==> src/rtl/len_table_pkg.sv <==
// Shared fused-case tables: opcode set, per-case sequence length and the
// per-slot opcode, immediate, use-immediate and register-boundary (FF) data.
// Slots at or beyond a case's length are OP_NOP padding.
package len_table_pkg;

   typedef enum logic [2:0] {
      OP_NOP = 3'd0,
      OP_ADD = 3'd1,
      OP_SUB = 3'd2,
      OP_AND = 3'd3,
      OP_SAR = 3'd4
   } op_t;

   localparam int N_CASE  = 4;
   localparam int MAX_LEN = 4;
   localparam int LEN_W   = $clog2(MAX_LEN + 1);

   localparam logic [LEN_W-1:0] LEN_LUT [N_CASE] = '{
      LEN_W'(2), LEN_W'(2), LEN_W'(2), LEN_W'(3)
   };

   localparam op_t OP_LUT [N_CASE][MAX_LEN] = '{
      '{OP_AND, OP_AND, OP_NOP, OP_NOP},
      '{OP_ADD, OP_ADD, OP_NOP, OP_NOP},
      '{OP_SUB, OP_SAR, OP_NOP, OP_NOP},
      '{OP_ADD, OP_ADD, OP_ADD, OP_NOP}
   };

   localparam logic [31:0] IMM_LUT [N_CASE][MAX_LEN] = '{
      '{32'h0000_00FF, 32'h0000_0F00, 32'h0000_0000, 32'h0000_0000},
      '{32'h0000_0001, 32'h0000_0002, 32'h0000_0000, 32'h0000_0000},
      '{32'h0000_0000, 32'h0000_0005, 32'h0000_0000, 32'h0000_0000},
      '{32'h0000_0010, 32'h0000_0020, 32'h0000_0030, 32'h0000_0000}
   };

   // Bit i of each mask belongs to slot i of the case.
   localparam logic [MAX_LEN-1:0] USE_IMM_LUT [N_CASE] = '{
      4'b0011, 4'b0010, 4'b0010, 4'b0111
   };

   localparam logic [MAX_LEN-1:0] FF_MASK_LUT [N_CASE] = '{
      4'b0001, 4'b0010, 4'b0011, 4'b0000
   };

endpackage

==> src/rtl/uop_pkg.sv <==
// Micro-op stream types: the registered output beat and the expander states.
package uop_pkg;

   import len_table_pkg::*;

   localparam int UOP_IDX_W = ($clog2(MAX_LEN) < 1) ? 1 : $clog2(MAX_LEN);
   localparam int UOP_TAG_W = 4;

   typedef struct packed {
      op_t                  op;
      logic [31:0]          imm;
      logic                 use_imm;
      logic                 ff;
      logic [UOP_IDX_W-1:0] idx;
      logic                 first;
      logic                 last;
      logic [UOP_TAG_W-1:0] tag;
   } uop_beat_t;

   typedef enum logic {
      IDLE  = 1'b0,
      ISSUE = 1'b1
   } seq_state_e;

   // Value the output register takes on reset: all-zero payload, NOP opcode.
   function automatic uop_beat_t uop_beat_reset();
      uop_beat_t b;
      b         = '0;
      b.op      = OP_NOP;
      return b;
   endfunction

endpackage

==> src/rtl/uop_lut_rd.sv <==
// Combinational case-table lookup: (case, idx) -> slot payload plus the case
// length and whether the case ID names a defined case.
module uop_lut_rd #(
   parameter int N_CASE  = len_table_pkg::N_CASE,
   parameter int MAX_LEN = len_table_pkg::MAX_LEN,
   parameter int CASE_W  = 3,
   parameter int IDX_W   = ($clog2(MAX_LEN) < 1) ? 1 : $clog2(MAX_LEN)
) (
   input  logic [CASE_W-1:0]              rd_case,
   input  logic [IDX_W-1:0]               rd_idx,
   output len_table_pkg::op_t             rd_op,
   output logic [31:0]                    rd_imm,
   output logic                           rd_use_imm,
   output logic                           rd_ff,
   output logic [len_table_pkg::LEN_W-1:0] rd_len,
   output logic                           rd_in_range
);

   // Select the addressed slot by decoding case and index; unmatched IDs read as NOP/zero.
   always_comb begin
      rd_op       = len_table_pkg::OP_NOP;
      rd_imm      = 32'h0000_0000;
      rd_use_imm  = 1'b0;
      rd_ff       = 1'b0;
      rd_len      = {len_table_pkg::LEN_W{1'b0}};
      rd_in_range = ({1'b0, rd_case} < (CASE_W+1)'(N_CASE));
      for (int c = 0; c < N_CASE; c++) begin
         rd_len = (rd_case == CASE_W'(c)) ? len_table_pkg::LEN_LUT[c] : rd_len;
         for (int i = 0; i < MAX_LEN; i++) begin
            rd_op      = ((rd_case == CASE_W'(c)) && (rd_idx == IDX_W'(i)))
                         ? len_table_pkg::OP_LUT[c][i] : rd_op;
            rd_imm     = ((rd_case == CASE_W'(c)) && (rd_idx == IDX_W'(i)))
                         ? len_table_pkg::IMM_LUT[c][i] : rd_imm;
            rd_use_imm = ((rd_case == CASE_W'(c)) && (rd_idx == IDX_W'(i)))
                         ? len_table_pkg::USE_IMM_LUT[c][i] : rd_use_imm;
            rd_ff      = ((rd_case == CASE_W'(c)) && (rd_idx == IDX_W'(i)))
                         ? len_table_pkg::FF_MASK_LUT[c][i] : rd_ff;
         end
      end
   end

endmodule

==> src/rtl/uop_seq_expander.sv <==
// Expands an accepted fused-case ID into its uop stream, one registered beat
// per handshake. The last beat of one case can hand straight over to beat 0 of
// the next request, so in_ready is combinational from out_ready.
module uop_seq_expander
   import uop_pkg::*;
#(
   parameter int N_CASE  = len_table_pkg::N_CASE,
   parameter int MAX_LEN = len_table_pkg::MAX_LEN,
   parameter int CASE_W  = 3,
   parameter int TAG_W   = 4,
   parameter int IDX_W   = ($clog2(MAX_LEN) < 1) ? 1 : $clog2(MAX_LEN)
) (
   input  logic               clk,
   input  logic               rst,
   input  logic               in_valid,
   output logic               in_ready,
   input  logic [CASE_W-1:0]  in_case,
   input  logic [TAG_W-1:0]   in_tag,
   output logic               out_valid,
   input  logic               out_ready,
   output len_table_pkg::op_t out_op,
   output logic [31:0]        out_imm,
   output logic               out_use_imm,
   output logic               out_ff,
   output logic [IDX_W-1:0]   out_idx,
   output logic               out_first,
   output logic               out_last,
   output logic [TAG_W-1:0]   out_tag,
   output logic               err_bad_case
);

   localparam int LEN_W = len_table_pkg::LEN_W;

   seq_state_e               state_r;
   seq_state_e               next_state_s;
   uop_beat_t                beat_r;
   logic [CASE_W-1:0]        case_r;
   logic                     err_r;

   logic                     accept_s;
   logic                     good_req_s;
   logic                     load_new_s;
   logic                     load_next_s;
   logic [CASE_W-1:0]        rd_case_s;
   logic [IDX_W-1:0]         rd_idx_s;
   logic                     rd_last_s;

   len_table_pkg::op_t       lut_op_s;
   logic [31:0]              lut_imm_s;
   logic                     lut_use_imm_s;
   logic                     lut_ff_s;
   logic [LEN_W-1:0]         lut_len_s;
   logic                     lut_in_range_s;

   // Idle, or the held beat is the last one and is leaving this cycle.
   assign in_ready = (state_r == IDLE) || (out_ready && beat_r.last);
   assign accept_s = in_valid && in_ready;

   // A new request reads its beat 0; otherwise read the slot after the held beat.
   assign rd_case_s = accept_s ? in_case : case_r;
   assign rd_idx_s  = accept_s ? IDX_W'(0) : (IDX_W'(beat_r.idx) + IDX_W'(1));

   uop_lut_rd #(
      .N_CASE  (N_CASE),
      .MAX_LEN (MAX_LEN),
      .CASE_W  (CASE_W),
      .IDX_W   (IDX_W)
   ) u_lut_rd (
      .rd_case     (rd_case_s),
      .rd_idx      (rd_idx_s),
      .rd_op       (lut_op_s),
      .rd_imm      (lut_imm_s),
      .rd_use_imm  (lut_use_imm_s),
      .rd_ff       (lut_ff_s),
      .rd_len      (lut_len_s),
      .rd_in_range (lut_in_range_s)
   );

   // A request only produces beats when it names a defined, non-empty case.
   assign good_req_s = accept_s && lut_in_range_s && (lut_len_s != LEN_W'(0));
   assign rd_last_s  = (LEN_W'(rd_idx_s) == (lut_len_s - LEN_W'(1)));

   // Next-state and load decisions; outputs hold whenever no handshake occurs.
   always_comb begin
      next_state_s = state_r;
      load_new_s   = 1'b0;
      load_next_s  = 1'b0;
      case (state_r)
         IDLE: begin
            if (good_req_s) begin
               next_state_s = ISSUE;
               load_new_s   = 1'b1;
            end else begin
               next_state_s = IDLE;
            end
         end
         ISSUE: begin
            if (out_ready) begin
               if (!beat_r.last) begin
                  next_state_s = ISSUE;
                  load_next_s  = 1'b1;
               end else if (good_req_s) begin
                  next_state_s = ISSUE;
                  load_new_s   = 1'b1;
               end else begin
                  next_state_s = IDLE;
               end
            end else begin
               next_state_s = ISSUE;
            end
         end
         default: begin
            next_state_s = IDLE;
         end
      endcase
   end

   // State register.
   always_ff @(posedge clk) begin
      if (rst) begin
         state_r <= IDLE;
      end else begin
         state_r <= next_state_s;
      end
   end

   // Output beat register and the case that owns it.
   always_ff @(posedge clk) begin
      if (rst) begin
         beat_r <= uop_beat_reset();
         case_r <= CASE_W'(0);
      end else if (load_new_s || load_next_s) begin
         beat_r.op      <= lut_op_s;
         beat_r.imm     <= lut_imm_s;
         beat_r.use_imm <= lut_use_imm_s;
         beat_r.ff      <= lut_ff_s;
         beat_r.idx     <= UOP_IDX_W'(rd_idx_s);
         beat_r.first   <= (rd_idx_s == IDX_W'(0));
         beat_r.last    <= rd_last_s;
         beat_r.tag     <= load_new_s ? UOP_TAG_W'(in_tag) : beat_r.tag;
         case_r         <= rd_case_s;
      end
   end

   // One-cycle error pulse for an accepted request that names no usable case.
   always_ff @(posedge clk) begin
      if (rst) begin
         err_r <= 1'b0;
      end else begin
         err_r <= accept_s && !good_req_s;
      end
   end

   assign out_valid    = (state_r == ISSUE);
   assign out_op       = beat_r.op;
   assign out_imm      = beat_r.imm;
   assign out_use_imm  = beat_r.use_imm;
   assign out_ff       = beat_r.ff;
   assign out_idx      = IDX_W'(beat_r.idx);
   assign out_first    = beat_r.first;
   assign out_last     = beat_r.last;
   assign out_tag      = TAG_W'(beat_r.tag);
   assign err_bad_case = err_r;

endmodule

==> config.mk <==
export PLATFORM = ihp-sg13g2
export DESIGN_NAME = uop_seq_expander
export DESIGN_NICKNAME = d
export VERILOG_FILES = /design/src/rtl/len_table_pkg.sv /design/src/rtl/uop_pkg.sv /design/src/rtl/uop_lut_rd.sv /design/src/rtl/uop_seq_expander.sv
export SDC_FILE = /design/constraint.sdc
export NUM_CORES = 1
export LEC_CHECK = 0
export BUFFER_PORTS_ARGS = -buffer_cell sg13g2_buf_4
export CELL_PAD_IN_SITES_DETAIL_PLACEMENT = 1
export CELL_PAD_IN_SITES_GLOBAL_PLACEMENT = 2
export CORE_UTILIZATION = 34
export DETAILED_ROUTE_END_ITERATION = 10
export HOLD_SLACK_MARGIN = 0.15
export PLACE_DENSITY = 0.84
export REMOVE_ABC_BUFFERS = 1
export SYNTH_ARGS = -nofsm -noshare
export SYNTH_HDL_FRONTEND = slang
export SYNTH_HIERARCHICAL = 1
export SYNTH_SLANG_ARGS = --single-unit
==> constraint.sdc <==
create_clock -name clk -period 1.6 [get_ports clk]
set_input_delay 0.16 -clock clk [delete_from_list [all_inputs] [get_ports clk]]
set_output_delay 0.16 -clock clk [all_outputs]
set_load 0.05 [all_outputs]
; After elaboration in Yosys (flattened, before gate mapping)
; Cells that the tools add are included.
[totals]
elab_cells = 129
in_bits = 11
register_bits = 50
output_inout_bits = 48
[classes]
addsub = 2
n_lt_le_gt_ge = 1
n_mux = 79
n_bitwise = 1
reduce_logical = 28
n_eq_ne = 7
[op_table]
columns = cell, n
row1 = 32-bit two-way mux, 15
row2 = 3-bit two-way mux, 19
row3 = 1-bit two-way mux, 39
row4 = 1-bit logical AND, 21
row5 = 8-bit two-way mux, 1
row6 = 3-bit by 2-bit == test with 1-bit output (second input constant), 2
row7 = 2-bit two-way mux, 3
row8 = 2-bit == test (second input constant), 2
row9 = 1-bit case mux with 2 select lines, 2
row10 = 2-bit by 3-bit == test with 1-bit output, 1
row11 = 3-bit by 1-bit == test with 1-bit output (second input constant), 1
row12 = 3-bit zero test, 1
row13 = 3-bit < comparator (second input constant), 1
row14 = 3-bit nonzero test, 1
row15 = 3-bit by 1-bit subtractor with 3-bit output (second input constant), 1
row16 = 2-bit by 1-bit adder with 2-bit output (second input constant), 1
row17 = 2-bit by 1-bit == test with 1-bit output (second input constant), 1
row18 = 2-bit zero test, 1
row19 = 1-bit logical OR, 2
row20 = 2-bit AND reduction, 1
row21 = 1-bit zero test, 1
row22 = 1-bit NOT, 1

; Depth between registers and ports, before layout
; Gate-level depths: netlist of the first run.
[depth]
ltp_word = 22
depth_mapped = 13
ltp_nobuf = 10

; By module
; The synthesis of the first run kept the hierarchy.
[by_module_without_submodules]
columns = module, seq_area_each_um2, cells_each, n_inst, area_per_inst_um2
row1 = uop_seq_expander, 2449.4, 245, 1, 4256.5
row2 = uop_lut_rd, 0.0, 60, 1, 549.8

; Least setup slack after synthesis of the first run
; Ideal clock, no wire load.
[synth_timing]
path_type = register to register
from = register beat_r, in the netlist out_last
to = register beat_r, in the netlist out_idx[1]
period_less_slack_ns = 1.921
path_stages_with_launch = 14
required_ns = 1.474
path_buffers = 3
setup_slack_ns = -0.321
setup_time_ns = 0.126
arrival_ns = 1.795
path_cell_list = dfrbpq_1 nand2_2 a21oi_2 mux2_1 buf_16 nand2_1 nor2_1 nor3_1 nor2b_2 a21o_1 buf_8 buf_8 nand2_1 a21oi_1
[synth_between]
word_cells_on_any_way = 25
[synth_rtl]
columns = item, line
row1 = from (decl), uop_seq_expander.sv:36  ; uop_beat_t beat_r;
row2 = from (signal assigned), uop_seq_expander.sv:130  ; beat_r <= uop_beat_reset();
row3 = 1-bit logical AND *, uop_seq_expander.sv:56  ; assign in_ready = (state_r == IDLE) || (out_ready && beat_r.last);
row4 = 1-bit logical OR *, uop_seq_expander.sv:56
row5 = 1-bit logical AND *, uop_seq_expander.sv:57  ; assign accept_s = in_valid && in_ready;
row6 = 3-bit two-way mux *, uop_seq_expander.sv:60  ; assign rd_case_s = accept_s ? in_case : case_r;
row7 = net rd_case_s[1], uop_seq_expander.sv:44  ; logic [CASE_W-1:0] rd_case_s;
row8 = 3-bit by 1-bit == test with 1-bit output, uop_lut_rd.sv:28  ; rd_len = (rd_case == CASE_W'(c)) ? len_table_pkg::LEN_LUT[c] : rd_len;
row9 = 3-bit two-way mux (2 in series), uop_lut_rd.sv:28
row10 = 3-bit two-way mux *, uop_lut_rd.sv:28
row11 = net lut_len_s[0], uop_seq_expander.sv:52  ; logic [LEN_W-1:0] lut_len_s;
row12 = 3-bit nonzero test *, uop_seq_expander.sv:80  ; assign good_req_s = accept_s && lut_in_range_s && (lut_len_s != LEN_W'(0));
row13 = 1-bit logical AND *, uop_seq_expander.sv:80
row14 = 1-bit two-way mux *, "uop_seq_expander.sv:90, uop_seq_expander.sv:102"
row15 = 1-bit two-way mux, uop_seq_expander.sv:99  ; if (!beat_r.last) begin
row16 = 1-bit two-way mux, uop_seq_expander.sv:98  ; if (out_ready) begin
row17 = 1-bit case mux with 2 select lines *, uop_seq_expander.sv:88  ; case (state_r)
row18 = 1-bit logical OR *, uop_seq_expander.sv:132  ; end else if (load_new_s || load_next_s) begin
; The timed path passes the listed nets; every way through them passes the cells marked *.
; A chain may end at the register's enable or synchronous reset.

; Final worst setup path of the first run
[layout_timing]
from = register beat_r, in the netlist out_last
to = register beat_r, in the netlist out_op[0]
; The elaborated chain is that of the path after synthesis.

==> run metrics, run 1 <==
leading register cell type out of synthesis dfrbpq_1; largest net degree at the start of global routing 9; sum of Metal3 wire segment lengths after detailed routing 3.718 mm; Final ANT Viol Nets 0; number of H-tree branching levels 3; via count of the first global-routing pass 2432; power per cell area 522.8 nW/um2; Std-Cell Rows 31; post-route non-filler standard cell count 452; run status complete, no violations; final weighted congestion of routability-driven global placement 0.4562; post-detailed-route DRC marker count 0; sequential share of the synthesized area 0.5096; final setup violating endpoints 0; crit path DAT 1.56 ns; type of the tightest min-delay check in2reg; final-stage net count 459; kind of capture point of the worst setup path flop; worst reg2reg endpoint out_op[0]$_SDFFE_PP0P_; IO Count 59; min cycle time layout 1.453 ns; post-synthesis cell area 4806 um2; latest clock arrival within the worst-skew pair around 0.24 ns; highest attainable clock frequency 688.4 MHz; Hold WS 0.2111 ns; placed cells 430; Placeable Area 13890 um2; Tcrit/Tclk final 0.9079; clock transition at the register clock pins on the worst setup and hold paths after CTS 0.05 ns; transition time of the tightest slew-check pin 0.2373 ns; CTS buffer count 9; number of distinct library cells after synthesis 34; Metal2 Wirelength around 5.7 mm; Die Outline Area roughly 24000 um2; Setup crit start kind flop; crit path max-delay cell type mux2_1; gate count of the mapped netlist 305; max-fanout violation count 0; skew final 0.008074 ns; buffer and inverter count on the worst path 3; mean cell area of the mapped netlist between 15 and 20 um2; Final Hold Fails 0; leakage component of the power 466.7 nW; Antenna Cells 0; routed wire length on Metal4 38 um; number of warnings reported in the yosys synthesis log 4; number of clock sinks seen by CTS 50; TritonCTS clock tree done; detailed-route via count approximately 2200; Worst Hold Endpoint out_valid$_SDFF_PP0_; effective utilization at floorplan 0.3460; aggregate global routing overflow 0; worst-path fanout max 7; clock tree root driver cell buf_4; first-pass GRT wire length 15.23 mm; via density per instance 4.794; Avg WL per Cell 20.89 um; layout cell share with drive strength beyond 1 0.2168; Final Max Tran Viols 0; hold path startpoint out_ready; Starting DRT DRC Count 67; Worst R2R Path Depth 13; register area 2453 um2; cell-by-cell trace of the critical path nand2_2 > a21oi_2 > mux2_1 > nand2_2 > nor2_2 > nor3_2 > nor2b_2 > a21oi_2 > buf_8 > buf_1 > buf_1 > nand2_1 > a21oi_1; classification of the worst setup path reg2reg; count of buffers from port buffering 58; R2R Setup Slk 0.15 ns; number of storage elements in the synthesis netlist 50; total length of routed wires 9.444 mm; die height 153.9 um; Tap Count 0; Multi-input gate area 1827 um2; global-route usage over all layers 0.05596; Filler cells 998; max_slew headroom 0.9054; crit-path max cell delay between 0.2 and 0.25 ns; total negative slack for setup checks 0 ns; Worst path top cell family by delay simple AND/OR/NAND/NOR gates; required time reported for the critical path endpoint 1.71 ns; number of iterations in the first detailed-routing pass 4; antenna violations before repair 0; DIE WIDTH 153.9 um; post-detailed-placement half-perimeter wirelength around 7.5 mm; Max Buffers Root-to-Sink 2; synthesis-to-finish area growth 31.63%; worst reg2reg startpoint out_last$_SDFFE_PP0P_; number of instances on the worst hold path 4; final core area utilization 0.4554; maxcap violations 0; worst voltage drop across the vdd grid 0.004496 V
[power breakdown]
group / internal (W) / switching [W] / total [W]
Clock: 0.000219 / 0.000290 / 0.000510
Combinational: 0.000356 / 0.000536 / 0.000892
Sequential: 0.00186 / 0.0000490 / 0.00191
[placed cells by master, fill, tap and decap left out, types with 2 or more instances in the layout]
cell type and n:
inv_1 9, tiehi 50, nand2b_1 4, a22oi_1 2, nor2b_1 4, xnor2_1 3
or2_1 2, dfrbpq_2 2, nor2_2 2, dlygate4sd3_1 5, buf_8 4, nor3_2 4
buf_2 4, a21oi_1 48, xor2_1 3, dfrbpq_1 48, nand2_2 5, nor2_1 15
a221oi_1 2, buf_1 33, tielo 21, o21ai_1 5, nand2_1 86, a21oi_2 2
nand3_1 4, buf_4 71, and2_1 3, mux2_1 3
[area by class of cell]
| cell class | count | share of cell area |
|---|---|---|
| Sequential cell | 50 | 0.3877 |
| Multi-Input combinational cell | 205 | 0.2888 |
| Timing Repair Buffer | 108 | 0.2137 |
| Tie cell | 71 | 0.08145 |
| Clock buffer | 9 | 0.02065 |
| Clock inverter | 6 | 0.005162 |
| Inverter | 3 | 0.002581 |
[state kept, by name, summed over array words and instances (netlist names), 2 cells and up]
signal	count
out_idx	2
out_tag	4
case_r	3
out_imm	32
out_op	3
[stage by stage]
step / total power [W] / setup WS, ns / instance area [um2]
CTS: 0.003313 / 0.001605 / 6249
detailed placement: 0.002780 / -0.1002 / 5980
finish: 0.003307 / 0.1473 / 6327
global placement: 0.002764 / 0.03078 / 5980
global route: 0.003477 / -0.02823 / 6327
floorplan: 0.002428 / -1.090 / 4786
[cells by family (layout without fill, tap and decap cells)]
kind of cell / after synthesis / in the layout / share of synthesized area
flip-flops: 50 / 50 / 0.5096
multiplexers: 3 / 3 / 0.01133
AO/OA/AOI/OAI: 61 / 61 / 0.1208
buffers and inverters: 48 / 126 / 0.1117
other: 2 / 71 / 0.003020
AND/OR/NAND/NOR: 135 / 135 / 0.2254
XOR/XNOR: 6 / 6 / 0.01812
[synth_stat cells (2+ instances only)]
cell / count / share of area
xnor2_1: 3 / 0.0091
o21ai_1: 5 / 0.0094
xor2_1: 3 / 0.0091
inv_1: 3 / 0.0034
buf_1: 33 / 0.050
nor2_1: 16 / 0.024
nand2_2: 4 / 0.0091
a221oi_1: 2 / 0.0060
nor2b_1: 4 / 0.0076
a22oi_1: 2 / 0.0045
nand2b_1: 4 / 0.0076
mux2_1: 3 / 0.011
dfrbpq_1: 50 / 0.51
or2_1: 2 / 0.0038
nand2_1: 87 / 0.13
nor3_1: 2 / 0.0038
a21oi_1: 49 / 0.092
a21o_1: 2 / 0.0053
buf_8: 9 / 0.044
and2_1: 3 / 0.0057
nand3_1: 4 / 0.0076
nor3_2: 3 / 0.010
[worst min-delay path, delay by kind of cell]
family / cells / cell delay [ns]
buf+inv: 1 / 0.07
compound gates: 1 / 0.06
simple gates: 2 / 0.12
[per-layer routing]
metal,part of all wire,up-vias,global-route usage
Metal1,-,1228,-
Metal2,0.60,930,0.1501
Metal3,0.39,9,0.08196
Metal4,0.0040,0,0
Metal5,0,-,0
[worst max path at each step]
stage,cells after the start,slack (ns),start,endpoint
after detailed placement,13,-0.10,out_ready,out_imm[22]$_SDFFE_PP0P_
after floorplan,10,-1.09,out_last$_SDFFE_PP0P_,out_first$_SDFFE_PP0P_
after CTS,10,0.002,out_valid$_SDFF_PP0_,out_imm[8]$_SDFFE_PP0P_
final,13,0.15,out_last$_SDFFE_PP0P_,out_op[0]$_SDFFE_PP0P_
after global routing,13,-0.03,out_last$_SDFFE_PP0P_,out_idx[1]$_SDFFE_PP0P_
after global placement,13,0.03,out_ready,out_op[2]$_SDFFE_PP0P_
[repair_timing]
item                                    4_1_cts  5_1_grt
endpoints found under the hold margin         5        0
resized for setup                             7       14
setup buffers                                 0        2
pin swaps                                     1        2
endpoints found under the setup margin       33       47
hold buffers                                  5        0
Note: power is estimated with default switching activity, not from simulation.
==> run 2, diff against run 1 <==
CORE_MARGIN = 22   (was default)
MAX_ROUTING_LAYER = Metal4   (was default)
==> run 2 against run 1 <==
Compared with the run above:
- die area up 12%
- critical path depth down 1
- clock-buffer cell count unchanged
- non-clock buffer count down 6
- critical endpoint is now out_imm[6]$_SDFFE_PP0P_
- clock skew down 0.0043 ns
- highest routed layer unchanged
==> run metrics, run 2 (synthesis results as in run 1) <==
detailed-route via count 2136 (-1.4%); antenna violations before repair 0 (unchanged); Metal2 Wirelength 5.521 mm (-2.9%); IO Count 59 (unchanged); Tcrit/Tclk final 0.9150 (+0.007097); clock tree root driver cell buf_4; Placeable Area 13890 um2 (unchanged); Die Outline Area 26530 um2 (+12%); max reg flops 32 (unchanged); setup repair after global routing missed its margin true; final core area utilization 0.4476 (-0.007836); worst reg2reg startpoint out_last$_SDFFE_PP0P_; routed wire length on Metal4 59 um (+55%); Filler cells 995 (-0.30%); TritonCTS clock tree done; cell-by-cell trace of the critical path nand2_2 > a21oi_2 > mux2_1 > nand2_1 > nor2_1 > nor3_2 > nor2b_2 > a21oi_2 > buf_4 > buf_2 > nand2_1 > a21oi_1; type of the tightest min-delay check in2reg; number of iterations in the first detailed-routing pass 4 (unchanged); DIE WIDTH 162.9 um (+5.8%); total power consumption of the routed design 0.003261 W (-1.4%); clock transition at the register clock pins on the worst setup and hold paths after CTS 0.05 ns (about the same); final weighted congestion of routability-driven global placement 0.5891 (+29%); crit path DAT 1.56 ns (about the same); classification of the worst setup path reg2reg; required time reported for the critical path endpoint 1.70 ns (about the same); worst reg2reg endpoint out_imm[6]$_SDFFE_PP0P_; Internal Power 0.002397 W (-1.4%); commonest cells after routing, fill and taps aside nand2_1 (87), buf_4 (71), dfrbpq_1 (50), tiehi (50), a21oi_1 (48); number of instances on the worst hold path 4 (unchanged); Avg WL per Cell 21.22 um (+1.6%); sum of Metal3 wire segment lengths after detailed routing 3.884 mm (+4.5%); effective utilization at floorplan 0.3460 (unchanged); number of H-tree branching levels 3 (unchanged); crit path max-delay cell type mux2_1; largest net degree at the start of global routing 9 (unchanged); worst-path fanout max 7 (unchanged); synthesis-to-finish area growth 29.37%; Final Hold Fails 0 (unchanged); worst voltage drop across the vdd grid 0.006073 V (+35%); Final ANT Viol Nets 0 (unchanged); leakage component of the power 472.8 nW (+1.3%); Logic pwr share 0.261 (-0.009); post-detailed-route DRC marker count 0 (unchanged); layout cell share with drive strength beyond 1 0.2108 (-0.006052); power per cell area 524.4 nW/um2 (+0.31%); Starting DRT DRC Count 45 (-33%); Final Max Tran Viols 0 (unchanged); via count of the first global-routing pass 2383 (-2.0%); transition time of the tightest slew-check pin 0.2063 ns (-0.03102 ns); total length of routed wires 9.464 mm (+0.21%); global-route usage over all layers 0.06987 (+0.01392); CTS buffer count 9 (unchanged); number of clock sinks seen by CTS 50 (unchanged); Worst R2R Path Depth 12 (-1); Sw Ratio 0.2648 (about the same); Tap Count 0 (unchanged); max-fanout violation count 0 (unchanged); skew final 0.003811 ns (-0.004262 ns); final-stage net count 453 (-1.3%); min cycle time layout 1.464 ns (+0.01136 ns); Antenna Cells 0 (unchanged); Clk network pwr share 0.156 (+0.002); hold path startpoint out_ready; run status complete, no violations; max_slew headroom 0.9177 (+0.01237); via density per instance 4.789 (-0.10%); Worst Hold Endpoint out_valid$_SDFF_PP0_; power dissipated by switching net loads 0.0008632 W (-1.4%); crit-path max cell delay 0.20 ns (about the same); highest attainable clock frequency 683.0 MHz (-0.78%); first-pass GRT wire length 15.24 mm (about the same); sequential share of power 0.584 (+0.008); Std-Cell Rows 31 (unchanged); die height 162.9 um (+5.8%); count of buffers from port buffering 58 (unchanged); post-detailed-placement half-perimeter wirelength 7.612 mm (+1.5%); Max Buffers Root-to-Sink 2 (unchanged); R2R Setup Slk 0.14 ns (about the same); aggregate global routing overflow 0 (unchanged); final setup violating endpoints 0 (unchanged); kind of capture point of the worst setup path flop; latest clock arrival within the worst-skew pair 0.23 ns (about the same); most frequent standard cell in the layout excluding fill and tap cells nand2_1; maxcap violations 0 (unchanged); Setup crit start kind flop
[run 2: changes by cell type in the layout (fill, tap and decap cells not counted), sizes merged]
| cell | change |
|---|---|
| buf | -6 |
[run 2: final cells by class]
class	instances	area, um2	area share
Sequential cell	50	2449	0.3939
Multi-Input combinational cell	205	1825	0.2936
Timing Repair Buffer	102	1246	0.2005
Clock buffer	9	130.6	0.02101
Clock inverter	6	32.66	0.005252
Tie cell	71	515.3	0.08287
Inverter	3	18.14	0.002918
[run 2: repair_timing]
action,in CTS,in global routing
gates resized for setup,0,13
hold buffers,5,0
setup endpoints to repair,1,37
setup buffers,2,1
hold endpoints to repair,6,0
pin swaps,0,1
[run 2: how the worst max path moves through the flow]
stage	from	to	slack, ns	cells past startpoint
2_1_floorplan	out_last$_SDFFE_PP0P_	out_first$_SDFFE_PP0P_	-1.09	10
3_3_place_gp	out_ready	out_imm[21]$_SDFFE_PP0P_	0.03	13
3_5_place_dp	out_ready	out_imm[6]$_SDFFE_PP0P_	-0.04	13
4_1_cts	out_last$_SDFFE_PP0P_	out_imm[6]$_SDFFE_PP0P_	0.001	12
5_1_grt	out_last$_SDFFE_PP0P_	out_imm[8]$_SDFFE_PP0P_	-0.003	10
6_report	out_last$_SDFFE_PP0P_	out_imm[6]$_SDFFE_PP0P_	0.14	12
[run 2: per-layer routing]
layer | track usage | part of all wire | vias up
Metal1 | - | - | 1217
Metal2 | 0.1357 | 0.58 | 907
Metal3 | 0.07300 | 0.41 | 12
Metal4 | 0 | 0.0062 | 0
Metal5 | - | 0 | -
[run 2: power by group through the flow]
stage               Combinational [W]  Clock (W)  Sequential (W)
floorplan                    0.000324          0         0.00210
global placement             0.000815          0         0.00193
detailed placement           0.000829          0         0.00193
CTS                          0.000843   0.000540         0.00190
global route                 0.000935   0.000578         0.00191
finish                       0.000850   0.000507         0.00190
[run 2: critical path: cells and delay by family, from the launching register on]
kind / cells / cell delay [ns]
DFF: 1 / 0.19
buffers and inverters: 2 / 0.24
and+or+nand+nor: 6 / 0.39
AOI/OAI and AO/OA: 3 / 0.30
muxes: 1 / 0.20
[run 2: metrics by stage]
| step | instance area, um2 | setup WS (ns) | std cells | hold WS, ns | setup TNS, ns |
|---|---|---|---|---|---|
| floorplan | 4786 | -1.090 | 329 | 0.2127 | -45.55 |
| global placement | 5904 | 0.03300 | 423 | 0.2848 | 0 |
| detailed placement | 5904 | -0.04410 | 423 | 0.2905 | -0.2616 |
| CTS | 6164 | 0.001051 | 445 | 0.2029 | 0 |
| global route | 6218 | -0.003105 | 446 | 0.1994 | -0.006071 |
| finish | 6218 | 0.1360 | 446 | 0.2113 | 0 |
==> run 3, diff against run 2 <==
CAP_MARGIN = 10   (was default)
CORE_UTILIZATION = 40   (was 34)
PLACE_DENSITY = 0.93   (was 0.84)
clock period = 1.9 ns   (was 1.6 ns; I/O delays follow)
==> run 3 against run 2 <==
Compared with the run above:
- register-to-register slack better by 0.10 ns
- cell count down 1.3%
- power down 16%
- core utilization up 8.1 points
- combinational power down 18%
- hold slack better by 0.040 ns
- wire length up 0.86%
- clock-buffer cell count unchanged
- critical endpoint is now out_imm[31]$_SDFFE_PP0P_
- largest cell class unchanged
==> run metrics, run 3 (synthesis results as in run 1) <==
synthesis-to-finish area growth 27.37%; Placeable Area 11580 um2 (-17%); first-pass GRT wire length 15.80 mm (+3.6%); Tcrit/Tclk final 0.8753 (-0.03971); count of buffers from port buffering 58 (unchanged); commonest cells after routing, fill and taps aside nand2_1 (87), buf_4 (67), dfrbpq_1 (50), tiehi (50), a21oi_1 (49); Die Outline Area 23600 um2 (-11%); Filler cells 816 (-18%); buffer and inverter count on the worst path 2 (unchanged); post-detailed-placement half-perimeter wirelength 7.669 mm (+0.75%); skew final 0.004327 ns (+0.0005160 ns); via count of the first global-routing pass 2380 (-0.13%); effective utilization at floorplan 0.4149 (+0.06899); final-stage net count 447 (-1.3%); antenna violations before repair 0 (unchanged); DIE WIDTH 153.6 um (-5.7%); aggregate global routing overflow 0 (unchanged); cell-by-cell trace of the critical path nand2_2 > a21oi_2 > mux2_1 > nand2_1 > nor2_1 > nor3_1 > nor2b_2 > a21oi_1 > buf_2 > buf_1 > nand2_1 > a21oi_1; max-fanout violation count 0 (unchanged); min cycle time layout 1.663 ns (+0.1991 ns); Final Hold Fails 0 (unchanged); setup repair after global routing missed its margin false; Starting DRT DRC Count 102 (+130%); smallest setup slack after layout 0.2369 ns (+0.1009 ns); number of clock sinks seen by CTS 50 (unchanged); CTS buffer count 9 (unchanged); Avg WL per Cell 21.69 um (+2.2%); latest clock arrival within the worst-skew pair 0.23 ns (about the same); setup fix buffers added after clock tree synthesis 0 (-2); layout cell share with drive strength beyond 1 0.1909 (-0.01985); crit path DAT 1.76 ns (+0.20 ns); total length of routed wires 9.545 mm (+0.86%); transition time of the tightest slew-check pin 0.2284 ns (+0.02213 ns); Setup crit start kind flop; detailed-route via count 2131 (-0.23%); clock transition at the register clock pins on the worst setup and hold paths after CTS 0.05 ns (about the same); kind of capture point of the worst setup path flop; largest net degree at the start of global routing 9 (unchanged); Tap Count 0 (unchanged); IO Count 59 (unchanged); most frequent standard cell in the layout excluding fill and tap cells nand2_1; crit path max-delay cell type mux2_1; Antenna Cells 0 (unchanged); number of H-tree branching levels 3 (unchanged); die height 153.6 um (-5.7%); worst voltage drop across the vdd grid 0.002698 V (-56%); type of the tightest min-delay check in2reg; Worst R2R Path Depth 12 (unchanged); global-route usage over all layers 0.08202 (+0.01215); Final Max Tran Viols 0 (unchanged); total stage count of the critical path 12 (unchanged); post-detailed-route DRC marker count 0 (unchanged); leakage component of the power 328.7 nW (-30%); final setup violating endpoints 0 (unchanged); number of instances on the worst hold path 4 (unchanged); Worst path top cell family by delay simple AND/OR/NAND/NOR gates; required time reported for the critical path endpoint 2.00 ns (+0.30 ns); worst-path fanout max 7 (unchanged); Hold WS 0.2511 ns (+0.03979 ns); TritonCTS clock tree done; run status complete, no violations; final weighted congestion of routability-driven global placement 0.6054 (+2.8%); power per cell area 444.9 nW/um2 (-15%); classification of the worst setup path reg2reg; highest attainable clock frequency 601.3 MHz (-12%); clock tree root driver cell buf_4; Std-Cell Rows 28 (-9.7%); Max Buffers Root-to-Sink 2 (unchanged); worst slack, placed 0.1130 ns (+0.1571 ns); max reg flops 32 (unchanged); total power consumption of the routed design 0.002724 W (-16%); maxcap violations 0 (unchanged); max_slew headroom 0.9089 (-0.008828); number of iterations in the first detailed-routing pass 4 (unchanged); crit-path max cell delay 0.23 ns (+0.03 ns); Final ANT Viol Nets 0 (unchanged); via density per instance 4.843 (+1.1%)
## run 3: path summary, 6_finish.rpt
path / startpoint / slack (ns) / endpoint
max: out_last$_SDFFE_PP0P_ / 0.24 / out_imm[31]$_SDFFE_PP0P_
max reg2reg: out_last$_SDFFE_PP0P_ / 0.24 / out_imm[31]$_SDFFE_PP0P_
min reg2reg: out_imm[3]$_SDFFE_PP0P_ / 0.30 / out_imm[3]$_SDFFE_PP0P_
min: out_ready / 0.25 / out_valid$_SDFF_PP0_
## run 3: final cells by class
type / instances / area [um2] / share of cell area
clock buffers: 9 / 130.6 / 0.02134
clock inverters: 6 / 32.66 / 0.005335
inverters: 3 / 16.33 / 0.002667
multi-input cells: 205 / 1805 / 0.2949
flip-flops and latches: 50 / 2449 / 0.4001
tie cells: 71 / 515.3 / 0.08417
repair buffers: 96 / 1172 / 0.1915
## run 3: metal layers
metal   wire, um  global-route usage  vias up  part of all wire
Metal5         0                   -        -                 0
Metal4        40                   0        0            0.0042
Metal3      3702             0.08094        8              0.39
Metal2      5802              0.1655      918              0.61
Metal1         -                   -     1205                 -
## run 3: power by group
group	switching (W)	internal [W]
logic	0.000441	0.000252
clock network	0.000243	0.000184
registers	0.0000407	0.00156
## run 3: what timing repair did
action	4_1_cts	5_1_grt
gates resized for setup	0	3
endpoints found under the hold margin	6	0
hold buffers	5	0
setup endpoints to repair	0	25
## run 3: tightest hold or removal path, delay by kind of cell
kind,cells,cell delay [ns]
compound gates,1,0.07
buf+inv,1,0.07
simple gates,2,0.12
## run 3: metrics by stage
stage                     cells  instance area (um2)  TNS (ns)    util
after floorplan             329                 4786    -31.21       -
after global placement      420                 5871         0  0.5069
after detailed placement    420                 5871         0  0.5069
after CTS                   440                 6116         0  0.5280
after global routing        440                 6122         0  0.5285
final                       440                 6122         0  0.5285
